$ cat config.mk
export PLATFORM = asap7
export DESIGN_NAME = pes_r2_4bm_mac
export DESIGN_NICKNAME = d
export VERILOG_FILES = /design/src/rtl/pes_r2_4bm_pkg.sv /design/src/rtl/pes_acc_sat_chk.sv /design/src/rtl/pes_r2_4bm_mac.sv
export SDC_FILE = /design/constraint.sdc
export NUM_CORES = 1
export LEC_CHECK = 0
export BUFFER_PORTS_ARGS = -buffer_cell BUFx2_ASAP7_75t_R
export CAP_MARGIN = 20
export CORE_ASPECT_RATIO = 1.5
export CORE_MARGIN = 1
export CORE_UTILIZATION = 45
export CORNER = BC
export CTS_BUF_LIST = BUFx8_ASAP7_75t_R
export CTS_CLUSTER_SIZE = 8
export DETAILED_ROUTE_END_ITERATION = 7
export PLACE_DENSITY = 0.77
export SYNTH_ARGS = -nofsm -noshare
export SYNTH_HDL_FRONTEND = slang
export SYNTH_SLANG_ARGS = --single-unit
$ cat constraint.sdc
# times in ps, capacitances in fF
create_clock -name clk -period 340 [get_ports clk]
set_clock_uncertainty 15 [all_clocks]
set_input_delay 85 -clock clk [delete_from_list [all_inputs] [get_ports clk]]
set_output_delay 85 -clock clk [all_outputs]
set_load 5 [all_outputs]
$ cat src/rtl/pes_r2_4bm_pkg.sv
// pes_r2_4bm_pkg: shared types, widths and helpers for the multiplier sequencer/accumulator
package pes_r2_4bm_pkg;
   localparam int PROD_W = 8;
   localparam int OPND_W = 4;
   typedef enum logic [2:0] {IDLE, MRST, MLOAD, RUN, CAPT, OUT} state_t;
   function automatic logic [31:0] sext_prod(input logic [PROD_W-1:0] p);
      return {{(32-PROD_W){p[PROD_W-1]}}, p};
   endfunction
endpackage

$ cat src/rtl/pes_acc_sat_chk.sv
// pes_acc_sat_chk: wrapping W-bit adder with signed-overflow detect
module pes_acc_sat_chk #(
   parameter int W = 16
) (
   input  logic [W-1:0] a,
   input  logic [W-1:0] b,
   output logic [W-1:0] sum,
   output logic         ovf
);
   assign sum = a + b;
   assign ovf = (a[W-1] == b[W-1]) && (sum[W-1] != a[W-1]);
endmodule

$ cat src/rtl/pes_r2_4bm_mac.sv
// pes_r2_4bm_mac: sequences pes_r2_4bm per operand pair and accumulates signed products
module pes_r2_4bm_mac
   import pes_r2_4bm_pkg::*;
#(
   parameter int ACC_W     = 16,
   parameter int MUL_STEPS = 4
) (
   input  logic              clk,
   input  logic              reset,
   input  logic              in_valid,
   output logic              in_ready,
   input  logic [OPND_W-1:0] in_m,
   input  logic [OPND_W-1:0] in_q,
   input  logic              in_last,
   output logic              mul_reset,
   output logic              mul_load,
   output logic [OPND_W-1:0] mul_m,
   output logic [OPND_W-1:0] mul_q,
   input  logic [PROD_W-1:0] mul_p,
   output logic              out_valid,
   input  logic              out_ready,
   output logic [ACC_W-1:0]  acc_out,
   output logic              acc_ovf
);
   localparam int CW = (MUL_STEPS > 1) ? $clog2(MUL_STEPS) : 1;
   state_t state, state_nx;
   logic [CW-1:0] cnt;
   logic [OPND_W-1:0] m_r, q_r;
   logic last_r;
   logic [ACC_W-1:0] acc, addend, sum;
   logic ovf, add_ovf;
   assign addend    = ACC_W'(sext_prod(mul_p));
   assign in_ready  = state == IDLE;
   assign out_valid = state == OUT;
   assign mul_reset = reset | (state == MRST);
   assign mul_load  = state == MLOAD;
   assign mul_m     = m_r;
   assign mul_q     = q_r;
   assign acc_out   = acc;
   assign acc_ovf   = ovf;
   pes_acc_sat_chk #(.W(ACC_W)) u_add (
      .a(acc),
      .b(addend),
      .sum(sum),
      .ovf(add_ovf)
   );
   // next-state: one pass through reset/load/run/capture per pair, OUT holds until taken
   always_comb begin
      state_nx = state;
      case (state)
         IDLE:    state_nx = in_valid ? MRST : IDLE;
         MRST:    state_nx = MLOAD;
         MLOAD:   state_nx = RUN;
         RUN:     state_nx = (cnt == CW'(MUL_STEPS - 1)) ? CAPT : RUN;
         CAPT:    state_nx = last_r ? OUT : IDLE;
         OUT:     state_nx = out_ready ? IDLE : OUT;
         default: state_nx = IDLE;
      endcase
   end
   // state, operand latch, run counter and accumulator; the result clears once handed off
   always_ff @(posedge clk) begin
      if (reset) begin
         state  <= IDLE;
         cnt    <= '0;
         m_r    <= '0;
         q_r    <= '0;
         last_r <= 1'b0;
         acc    <= '0;
         ovf    <= 1'b0;
      end else begin
         state <= state_nx;
         if (state == IDLE && in_valid) begin
            m_r    <= in_m;
            q_r    <= in_q;
            last_r <= in_last;
         end
         if (state == MLOAD) cnt <= '0;
         if (state == RUN) cnt <= cnt + 1'b1;
         if (state == CAPT) begin
            acc <= sum;
            ovf <= ovf | add_ovf;
         end
         if (state == OUT && out_ready) begin
            acc <= '0;
            ovf <= 1'b0;
         end
      end
   end
endmodule

Word level (Yosys, flattened, before mapping). Cells that the tools add are included.

Memory bits (writable): 0. ROM bits: 0. Input port bits: 21. Output and inout port bits: 29. Memories kept: 0. Register bits after elaboration: 31. Latch bits: 0.

Shift operators: 0. Divide/modulo/power cells: 0. $lt $le $gt $ge: 0. Reductions and logical operators: 6. Multiply operators: 0. Eq/ne operators: 8. $add $sub $neg: 2. Multiplexer cells: 7. Bitwise logic cells: 2.

Operators by type and width (count): case mux 3 bit (6 select lines) (1); adder 16 bit (1); 2-to-1 mux 3 bit (3); equality test 3 x 2 -> 1 bit (second input constant) (2); equality test 3 bit (second input constant) (2); 2-to-1 mux 2 bit (2); equality test 3 x 1 -> 1 bit (second input constant) (1); logical AND 1 bit (3); zero test 3 bit (1); adder 2 x 1 -> 2 bit (second input constant) (1); equality test 2 bit (second input constant) (1); OR 1 bit (2); nonzero test 2 bit (1); OR reduction 2 bit (1); equality test 1 bit (1); 2-to-1 mux 1 bit (1); != test 1 bit (1).

Logic depth before layout (Yosys ltp). Gate-level depths: netlist of run 1.

Depth after elaboration: 4. Gate-level depth with buffers: 12.

By module. From an unflattened synthesis of run 1, not the netlist that was laid out.

Cells, all modules: 254. Area, all modules: 32.484 sq um.

Modules (own cells, without submodules): pes_r2_4bm_mac (cells each 154, area an instance 19.975 sq um, times used 1, sequential area each 9.040 sq um); pes_acc_sat_chk (cells each 100, area an instance 12.510 sq um, times used 1, sequential area each 0.000 sq um).

Worst setup path after synthesis of run 1. OpenSTA, ideal clock, no wires.

Path type: input-to-reg. Start point: in mul_p[0]. End point: reg acc[14], in the netlist acc_out[14]. Buffers on the path: 1. Path slack: 34.7 ps. Arrival: 275.3 ps. Stages on the path: 10. Setup time: 14.9 ps. Path through: AND2x2 -> FAx1 -> AO21x1 -> AO21x1 -> AO21x1 -> BUFx6f -> OR5x1 -> AO21x1 -> XNOR2x1 -> AND2x4.

Longest elaborated chain between the ends: 1.

RTL lines: from (decl) (line pes_r2_4bm_mac.sv:19) `input logic [PROD_W-1:0] mul_p,`; adder 16 bit (line pes_acc_sat_chk.sv:10) `assign sum = a + b;`; to (signal assigned) (line pes_r2_4bm_mac.sv:80) `acc <= sum;`; to (decl) (line pes_r2_4bm_mac.sv:30) `logic [ACC_W-1:0] acc, addend, sum;`.

Every way passes these cells. A chain may end at the register's enable or synchronous reset.

Final worst setup path of run 1. Same ends and word-level chain as after synthesis.

==> impl_metrics.tcl, run 1 <==
set metrics [dict create \
    clkSinkCount 31 \
    grt.total_usage_pct 6.81 \
    cts_setup_buffers 0 \
    required_ps 356 \
    cts-root-buf "BUFx8" \
    finalWeightedCongestion 0.544 \
    tightest_slew_ps 94.7 \
    fin_crit_ps 279 \
    cts_tree "built" \
    ir_drop_v 0.00238 \
    cp_cell_sequence "BUFx2 > AND2x2 > FAx1 > AO21x1 > AO21x1 > AO21x1 > OR5x1 > AO21x1 > XNOR2x1 > AND2x4" \
    htreeDepth 2 \
    relSlewSlack_pct 70.4 \
    die_area_sq_um 108 \
    hpwl_um 440 \
    critPathLaunch "mul_p[0]" \
    slowest_stage "OR5x1" \
    cts_hold_buf 0 \
    r2r-start "acc_out[0]$_SDFFE_PP0P_" \
    maxCapViolations 0 \
    post_drt_wl_per_cell_um 1.54 \
    power_density_nw_per_um2 9030 \
    setup.worst_path.start_class "primary input" \
    whs_ps 30.4 \
    worstSetupPathDepth 10 \
    layout.nets 323 \
    clk_latency_ps 35 \
    ys_types 38 \
    drt_iter0_drc 36 \
    use_m2_pct 12.9 \
    ys_seq_area_share_pct 28.8 \
    gr-total-overflow 0 \
    status "finished clean" \
    cp-end-kind "flop" \
    clk_pin_slew_worst_paths_ps 10 \
    yosysWarnings 1 \
    routed_wl_um 576 \
    vias_per_cell 6.27 \
    final_common_cell "BUFx2" \
    ys_async_sr_fraction_pct 0 \
    clk_path_buf_depth 2 \
    postCtsResizedCells 0 \
    hold_violations 0 \
    pin_count 50 \
    grt_pass1_vias 2271 \
    grt_pass1_wl_um 966 \
    critPathMaxStageDelay_ps 36 \
    core_region_area_sq_um 67.4 \
    syn_inst 262 \
    drt_drc_violations_left 0 \
    worstReg2RegEnd "acc_out[14]$_SDFFE_PP0P_" \
    initial_core_util_pct 46.5 \
    grt_util_m4_pct 3.42 \
    fin_setup_tns_ps 0 \
    crit_fanout 7 \
    ff2ff_setup_slack_ps 69 \
    final_cell_area_sq_um 36.6 \
    busiest_layer "M3" \
    drive_gt1_share_pct 39.7 \
    placed_area_sq_um 35.6 \
    io_buffers 49 \
    ant_nets 0 \
    syn-num-nets 284 \
    synth_flop_cell "DFFHQNx1" \
    m3_usage_pct 14.4 \
    row_count 37 \
    cts_made_buffers 5 \
    cp_common_cell "AO21x1" \
    total_leakage_power_nw 23.8 \
    dieWidth_um 8.81 \
    areaGrowthSynthToFinish_pct 16.6 \
    crit_buf_inv 1 \
    grt_max_degree 25 \
    path_class "in -> reg" \
    stdcell_count 374 \
    syn_avg_cell_area_sq_um 0.120 \
    crit_path_end "acc_out[14]$_SDFFE_PP0P_" \
    ys_seq_elements 31 \
    layout_common_cells "49 x BUFx2, 40 x INVx1, 31 x DFFHQNx1" \
    synthesis.area_sq_um 31.3 \
    rsz0062_at_grt "false" \
    max_freq_mhz 3590 \
    setup_viol 0 \
    critPathArrivalTime_ps 295 \
    r2r_cells 10 \
    dieHeight_um 12.2 \
    drv_slew 0 \
    cpLargestDelayFamily "compound AO/OA/AOI/OAI gates" \
    vias 2344 \
    finalCritPeriodShare_pct 81.9 \
    hp-class "reg -> reg" \
    firstDrtPassIters 2 \
    dp.cells 368 \
    antenna_cells 0 \
]
-- registers in the layout, summed over array words and instances (netlist names) --
signal   count
acc_out     16
acc_ovf      1
cnt          2
last_r       1
mul_m        4
mul_q        4
state        3
-- Yosys cell counts (3+ instances only) --
| cell type | number | area [sq um] |
|---|---|---|
| NOR2x1 | 3 | 0.262 |
| OR4x1 | 5 | 0.510 |
| BUFx6f | 3 | 0.437 |
| AND4x1 | 4 | 0.408 |
| OA21x2 | 7 | 0.714 |
| OR3x1 | 13 | 1.14 |
| AOI21x1 | 5 | 0.583 |
| BUFx2 | 15 | 1.09 |
| OR2x2 | 3 | 0.262 |
| XNOR2x2 | 13 | 2.08 |
| AND3x1 | 21 | 1.84 |
| OA211x2 | 16 | 1.87 |
| DFFHQNx1 | 31 | 9.04 |
| INVx1 | 39 | 1.71 |
| AO21x1 | 18 | 1.57 |
| XNOR2x1 | 5 | 0.875 |
| AND2x2 | 13 | 1.14 |
| OAI21x1 | 11 | 1.28 |
| AO22x1 | 3 | 0.394 |
| NAND2x1 | 10 | 0.875 |
-- routing by layer --
layer	up-vias	routed length [um]
M1	951	-
M2	1242	203
M3	126	294
M4	25	59
M5	0	19
M6	0	0
M7	-	0
-- tightest hold or removal path, stage by stage (launching register included) --
cell and delay [ps]:
DFFHQNx1 35, INVx1 7, AO21x1 15
-- power by group --
group          switching, mW  leakage [nW]  total [mW]  internal (mW)
logic                 0.0352          17.9      0.0651         0.0300
registers            0.00398          5.07       0.150          0.146
clock network         0.0479         0.777       0.115         0.0672
total                 0.0871          23.8       0.330          0.243
-- area by class of cell --
class	count	area, sq um
fill	373	30.9
multi-input combinational	169	18.7
sequential	31	9.04
timing repair buffer	51	3.75
tap	74	2.16
inverter	43	1.97
clock buffer	5	0.875
clock inverter	1	0.0437
-- metrics by stage --
| step | utilization [%] | setup WS [ps] | power, mW |
|---|---|---|---|
| 2_1_floorplan | - | 34.7 | 0.205 |
| 3_3_place_gp | 52.8 | 21.9 | 0.218 |
| 3_5_place_dp | 52.8 | 20.6 | 0.219 |
| 4_1_cts | 54.2 | 62.4 | 0.332 |
| 5_1_grt | 54.2 | 55.9 | 0.340 |
| 6_report | 54.2 | 61.5 | 0.330 |
-- worst min path at each step --
stage / from / endpoint / cells after the start
finish: acc_ovf$_SDFFE_PP0P_ / acc_ovf$_SDFFE_PP0P_ / 2
global route: acc_ovf$_SDFFE_PP0P_ / acc_ovf$_SDFFE_PP0P_ / 2
CTS: acc_ovf$_SDFFE_PP0P_ / acc_ovf$_SDFFE_PP0P_ / 2
detailed placement: acc_ovf$_SDFFE_PP0P_ / acc_ovf$_SDFFE_PP0P_ / 2
global placement: acc_ovf$_SDFFE_PP0P_ / acc_ovf$_SDFFE_PP0P_ / 2
floorplan: acc_out[15]$_SDFFE_PP0P_ / acc_out[15]$_SDFFE_PP0P_ / 2
-- cells by family after synthesis --
kind of cell,Yosys count,synth area share [%]
adder cells (fa/ha/maj),2,1.07
buffers and inverters,62,11.4
AND/OR/NAND/NOR,78,23.1
flip-flops,31,28.8
AO/OA/AOI/OAI,69,25.1
XOR/XNOR,20,10.5
Power figures use the tool's default switching activity.
==> inputs of run 2 (changes only) <==
- ABC_AREA: default -> 1
- PLACE_DENSITY: 0.77 -> 0.76
- clock period: 340 -> 264 ps (I/O delays scaled with it)
==> run 2 against run 1 <==
First-iteration DRC count fell by 81%. Sequential cell count did not move. Critical path depth fell by 6. Clock-buffer cell count did not move. Sequential share of layout area fell by 1.9 points. Utilization rose by 0.86 points. Global-route usage rose by 0.17 points. Die area rose by 5.8%. Largest power group unchanged. Design area rose by 8.5%. Combinational power rose by 45%. Setup slack got worse by 36 ps.
==> impl_metrics.tcl, run 2 <==
set metrics [dict create \
    status "finished clean" \
    routed_wl_um 608 \
    multiInputGateArea_sq_um 20.8 \
    r2r_cells 8 \
    wl_m2_um 203 \
    final_common_cell "BUFx2" \
    ir_drop_v 0.00331 \
    path_class "reg -> out" \
    m3_usage_pct 15.7 \
    drt_drc_violations_left 0 \
    clk_latency_ps 36 \
    syn-num-nets 309 \
    ant_nets 0 \
    cts-root-buf "BUFx8" \
    pin_count 50 \
    use_m2_pct 12.6 \
    cts_setup_buffers 0 \
    vias_per_cell 5.80 \
    setup.worst_path.start_class "flop" \
    largest_register_ffs 16 \
    crit_fanout 5 \
    die_area_sq_um 114 \
    htreeDepth 2 \
    setup_viol 0 \
    layout.nets 357 \
    fin_setup_tns_ps 0 \
    hold_violations 0 \
    ys_types 29 \
    critPathArrivalTime_ps 157 \
    busiest_layer "M3" \
    relSlewSlack_pct 80.7 \
    ys_seq_elements 31 \
    synth_flop_cell "DFFHQNx1" \
    initial_core_util_pct 46.7 \
    required_ps 183 \
    dp.cells 404 \
    areaGrowthSynthToFinish_pct 18.0 \
    finalWeightedCongestion 0.543 \
    cts_tree "built" \
    r2r-start "acc_out[1]$_SDFFE_PP0P_" \
    syn_avg_cell_area_sq_um 0.117 \
    cts_hold_buf 0 \
    layout_common_cells "49 x BUFx2, 45 x INVx1, 34 x NAND2x1" \
    m4_length_um 59 \
    total_leakage_power_nw 27.1 \
    ys_async_sr_fraction_pct 0 \
    hp-class "reg -> reg" \
    finalCritPeriodShare_pct 90.2 \
    grt.total_usage_pct 6.98 \
    yosysWarnings 1 \
    max_freq_mhz 4200 \
    io_buffers 49 \
    ys_seq_area_share_pct 26.9 \
    synth_top_area_share_pct 26.9 \
    grt_max_degree 20 \
    wl_m3_um 329 \
    clkSinkCount 31 \
    fillerInstances 423 \
    tightest_slew_ps 61.7 \
    drt_iter0_drc 7 \
    power_density_nw_per_um2 11500 \
    critPathLaunch "state[0]$_SDFF_PP0_" \
    firstDrtPassIters 2 \
    clk_pin_slew_worst_paths_ps 12 \
    post_drt_wl_per_cell_um 1.48 \
    yosys-top-cells-count "45 x INVx1, 34 x NAND2x1, 31 x DFFHQNx1, 29 x OA21x2, 17 x AOI21x1" \
    stdcell_count 412 \
    antenna_cells 0 \
    vias 2389 \
    seq_area_sq_um 9.04 \
    synthesis.area_sq_um 33.6 \
    cts_made_buffers 5 \
    hpwl_um 498 \
    fin_crit_ps 238 \
    row_count 38 \
    clk_path_buf_depth 2 \
    postCtsResizedCells 0 \
    synthTopCellsByArea "DFFHQNx1 27%, NAND2x1 8.8%, OA21x2 8.8%, AOI21x1 5.9%, INVx1 5.9%" \
    ff2ff_setup_slack_ps 53 \
    grt_util_m4_pct 3.76 \
    grt_pass1_vias 2457 \
    syn_inst 287 \
    crit_path_end "mul_reset" \
    yosys.area.top_type "DFFHQNx1" \
    drive_gt1_share_pct 41.7 \
    dieWidth_um 9.06 \
    cp-end-kind "output pin" \
    maxCapViolations 0 \
    core_region_area_sq_um 72.0 \
    gr-total-overflow 0 \
    drv_slew 0 \
    synth_most_common_cell "INVx1" \
    hp-start "acc_ovf$_SDFFE_PP0P_" \
    grt_pass1_wl_um 1040 \
    worstReg2RegEnd "acc_out[10]$_SDFFE_PP0P_" \
    dieHeight_um 12.6 \
    rsz0062_at_grt "false" \
]
## run 2: cell count changes after synthesis, sizes merged, moves of 5 or more
cell,before,now
INV,43,60
OR4,5,0
OR3,13,0
OA21,7,29
AND2,14,5
AOI21,5,17
OA211,16,10
XOR2,2,10
AND3,21,8
BUF,19,9
NAND2,10,40
NOR2,3,14
## run 2: cell type report
class,instances,share of cell area [%]
Sequential cell,31,22.8
Clock buffer,5,2.21
Inverter,60,7.21
Clock inverter,3,0.588
Multi-Input combinational cell,187,52.4
Timing Repair Buffer,50,9.23
Tap cell,76,5.59
## run 2: cell families (layout without fill, tap and decap cells)
kind of cell | Yosys count | after routing | share of synthesized area, %
compound gates | 89 | 89 | 28.6
xor+xnor | 25 | 25 | 12.4
fa+ha+maj | 2 | 2 | 0.997
buf+inv | 69 | 118 | 11.3
flops | 31 | 31 | 26.9
simple gates | 71 | 71 | 19.8
## run 2: how the worst min path moves through the flow
stage                                       to  cells after the start
after detailed placement  acc_ovf$_SDFFE_PP0P_                      1
after global routing      acc_ovf$_SDFFE_PP0P_                      1
after floorplan           acc_ovf$_SDFFE_PP0P_                      1
after CTS                 acc_ovf$_SDFFE_PP0P_                      1
final                     acc_ovf$_SDFFE_PP0P_                      1
after global placement    acc_ovf$_SDFFE_PP0P_                      1
## run 2: per-stage QoR
stage	util [%]	power, mW	cell area [sq um]	worst slack (ps)	hold slack (ps)
4_1_cts	55.1	0.458	39.7	25.4	22.2
2_1_floorplan	-	0.277	33.6	38.0	20.2
3_3_place_gp	53.5	0.294	38.5	8.53	21.5
6_report	55.1	0.455	39.7	25.8	21.5
5_1_grt	55.1	0.466	39.7	19.4	24.0
3_5_place_dp	53.5	0.295	38.5	7.37	21.9
## run 2: report_power, final
| part | total [mW] | switching (mW) | internal (mW) |
|---|---|---|---|
| sequential | 0.195 | 0.00633 | 0.188 |
| combinational | 0.0946 | 0.0542 | 0.0403 |
| clock | 0.166 | 0.0743 | 0.0917 |
| total | 0.455 | 0.135 | 0.320 |
## run 2: per-layer routing
metal | part of all wire [%] | vias up
M7 | 0 | -
M4 | 9.7 | 24
M2 | 33 | 1269
M3 | 54 | 115
M1 | - | 981
M5 | 2.6 | 0
M6 | 0 | 0
## run 2: worst max-delay path, stage by stage (launching register included)
cell and delay, ps:
DFFHQNx1 43, INVx1 19, AND3x1 24, OR2x2 15
BUFx2 18
==> inputs of run 3 (changes only) <==
- PLACE_DENSITY: 0.76 -> 0.68
==> run 3 against run 2 <==
Sequential power is essentially flat. Routed wire length down 0.82%. Combinational power is essentially flat. Cell count stayed put. Non-clock buffer count stayed put. First-iteration DRC count is 57% higher. Clock power increased by 5%. Critical endpoint unchanged. Global-route usage barely moved. Highest routed layer unchanged. Clock-buffer cell count grew 1. Utilization is 0.10 points higher. Sequential cell count is the same. Total power up 1.7%.
==> impl_metrics.tcl, run 3 (same netlist as run 2, synthesis figures left out) <==
set metrics [dict create \
    hp-class "reg -> reg" \
    stdcell_count 412 \
    clk_path_buf_depth 2 \
    fin_crit_ps 238 \
    fin_setup_tns_ps 0 \
    pin_count 50 \
    grt_pass1_wl_um 1020 \
    row_count 38 \
    pwr-share-comb_pct 20.4 \
    layout.nets 357 \
    layout_common_cells "49 x BUFx2, 45 x INVx1, 34 x NAND2x1" \
    status "finished clean" \
    required_ps 183 \
    clk_pin_slew_worst_paths_ps 11 \
    vias_per_cell 5.69 \
    cp-end-kind "output pin" \
    grt_pass1_vias 2383 \
    relSlewSlack_pct 79.5 \
    clk_latency_ps 36 \
    tightest_slew_ps 65.7 \
    setup.worst_path.start_class "flop" \
    die_area_sq_um 114 \
    max_freq_mhz 4200 \
    internal_power_mw 0.334 \
    postCtsResizedCells 0 \
    drv_slew 0 \
    clockPowerShare_pct 37.6 \
    cts_hold_buf 0 \
    whs_ps 22.5 \
    initial_core_util_pct 46.7 \
    wl_m3_um 319 \
    maxCapViolations 0 \
    antenna_cells 0 \
    finalCritPeriodShare_pct 90.2 \
    areaGrowthSynthToFinish_pct 18.2 \
    power_density_nw_per_um2 11700 \
    core_region_area_sq_um 72.0 \
    p_sw_share_pct 27.8 \
    drive_gt1_share_pct 41.7 \
    ir_drop_v 0.00393 \
    cts_tree "built" \
    m4_length_um 38 \
    drt_iter0_drc 11 \
    path_class "reg -> out" \
    routed_wl_um 603 \
    fillerInstances 457 \
    post_drt_wl_per_cell_um 1.46 \
    ant_nets 0 \
    crit_fanout 5 \
    setup_viol 0 \
    grt_max_degree 20 \
    total_leakage_power_nw 27.2 \
    htreeDepth 2 \
    wl_m2_um 208 \
    cts_made_buffers 5 \
    dieHeight_um 12.6 \
    p_sw_mw 0.129 \
    hpwl_um 479 \
    grt.total_usage_pct 7.00 \
    cts-root-buf "BUFx8" \
    drt_drc_violations_left 0 \
    dp.cells 404 \
    largest_register_ffs 16 \
    power_frac_seq_pct 42.0 \
    firstDrtPassIters 2 \
    final_common_cell "BUFx2" \
    clkSinkCount 31 \
    rsz0062_at_grt "false" \
    finalWeightedCongestion 0.554 \
    gr-total-overflow 0 \
    vias 2344 \
    hold_violations 0 \
    io_buffers 49 \
    dieWidth_um 9.06 \
    cts_setup_buffers 0 \
    critPathArrivalTime_ps 157 \
]
==> run 3: layout make-up <==
class / count / area (sq um) / share of cell area, %
Inverter: 60 / 2.86 / 7.19
Multi-Input combinational cell: 187 / 20.8 / 52.3
Clock buffer: 6 / 1.05 / 2.64
Sequential cell: 31 / 9.04 / 22.8
Tap cell: 76 / 2.22 / 5.58
Clock inverter: 2 / 0.131 / 0.330
Timing Repair Buffer: 50 / 3.66 / 9.21
==> run 3: metal layers <==
layer / GRT usage (%) / vias up / share of wire (%)
M3: 14.9 / 101 / 53
M5: 3.24 / 0 / 6.1
M4: 2.16 / 45 / 6.3
M1: - / 978 / -
M7: 0 / - / 0
M6: 0 / 0 / 0
M2: 13.7 / 1220 / 34
==> run 3: critical path, stage by stage, from the launching register on <==
cell and delay (ps):
DFFHQNx1 44, INVx1 20, AND3x1 24, OR2x2 15
BUFx2 18
==> run 3: final timing paths <==
path	start	to	slack, ps	depth (start not counted)
hold / removal	acc_ovf$_SDFFE_PP0P_	acc_ovf$_SDFFE_PP0P_	23	1
hold reg to reg	acc_ovf$_SDFFE_PP0P_	acc_ovf$_SDFFE_PP0P_	23	1
setup reg to reg	acc_out[1]$_SDFFE_PP0P_	acc_out[10]$_SDFFE_PP0P_	53	8
setup / recovery	state[0]$_SDFF_PP0_	mul_reset	26	4
==> run 3: per-stage QoR <==
stage / worst slack (ps) / instance area, sq um / util [%] / power, mW
3_5_place_dp: 8.23 / 38.5 / 53.5 / 0.295
6_report: 26.0 / 39.7 / 55.2 / 0.463
4_1_cts: 25.9 / 39.7 / 55.2 / 0.468
2_1_floorplan: 38.0 / 33.6 / - / 0.277
5_1_grt: 17.8 / 39.7 / 55.2 / 0.477
3_3_place_gp: 8.93 / 38.5 / 53.5 / 0.295
==> run 3: power groups by stage <==
stage               registers (mW)  logic [mW]  clock network [mW]
detailed placement           0.200      0.0948                   0
global route                 0.195      0.0990               0.183
finish                       0.195      0.0943               0.174
global placement             0.200      0.0947                   0
CTS                          0.195      0.0952               0.178
floorplan                    0.199      0.0773                   0
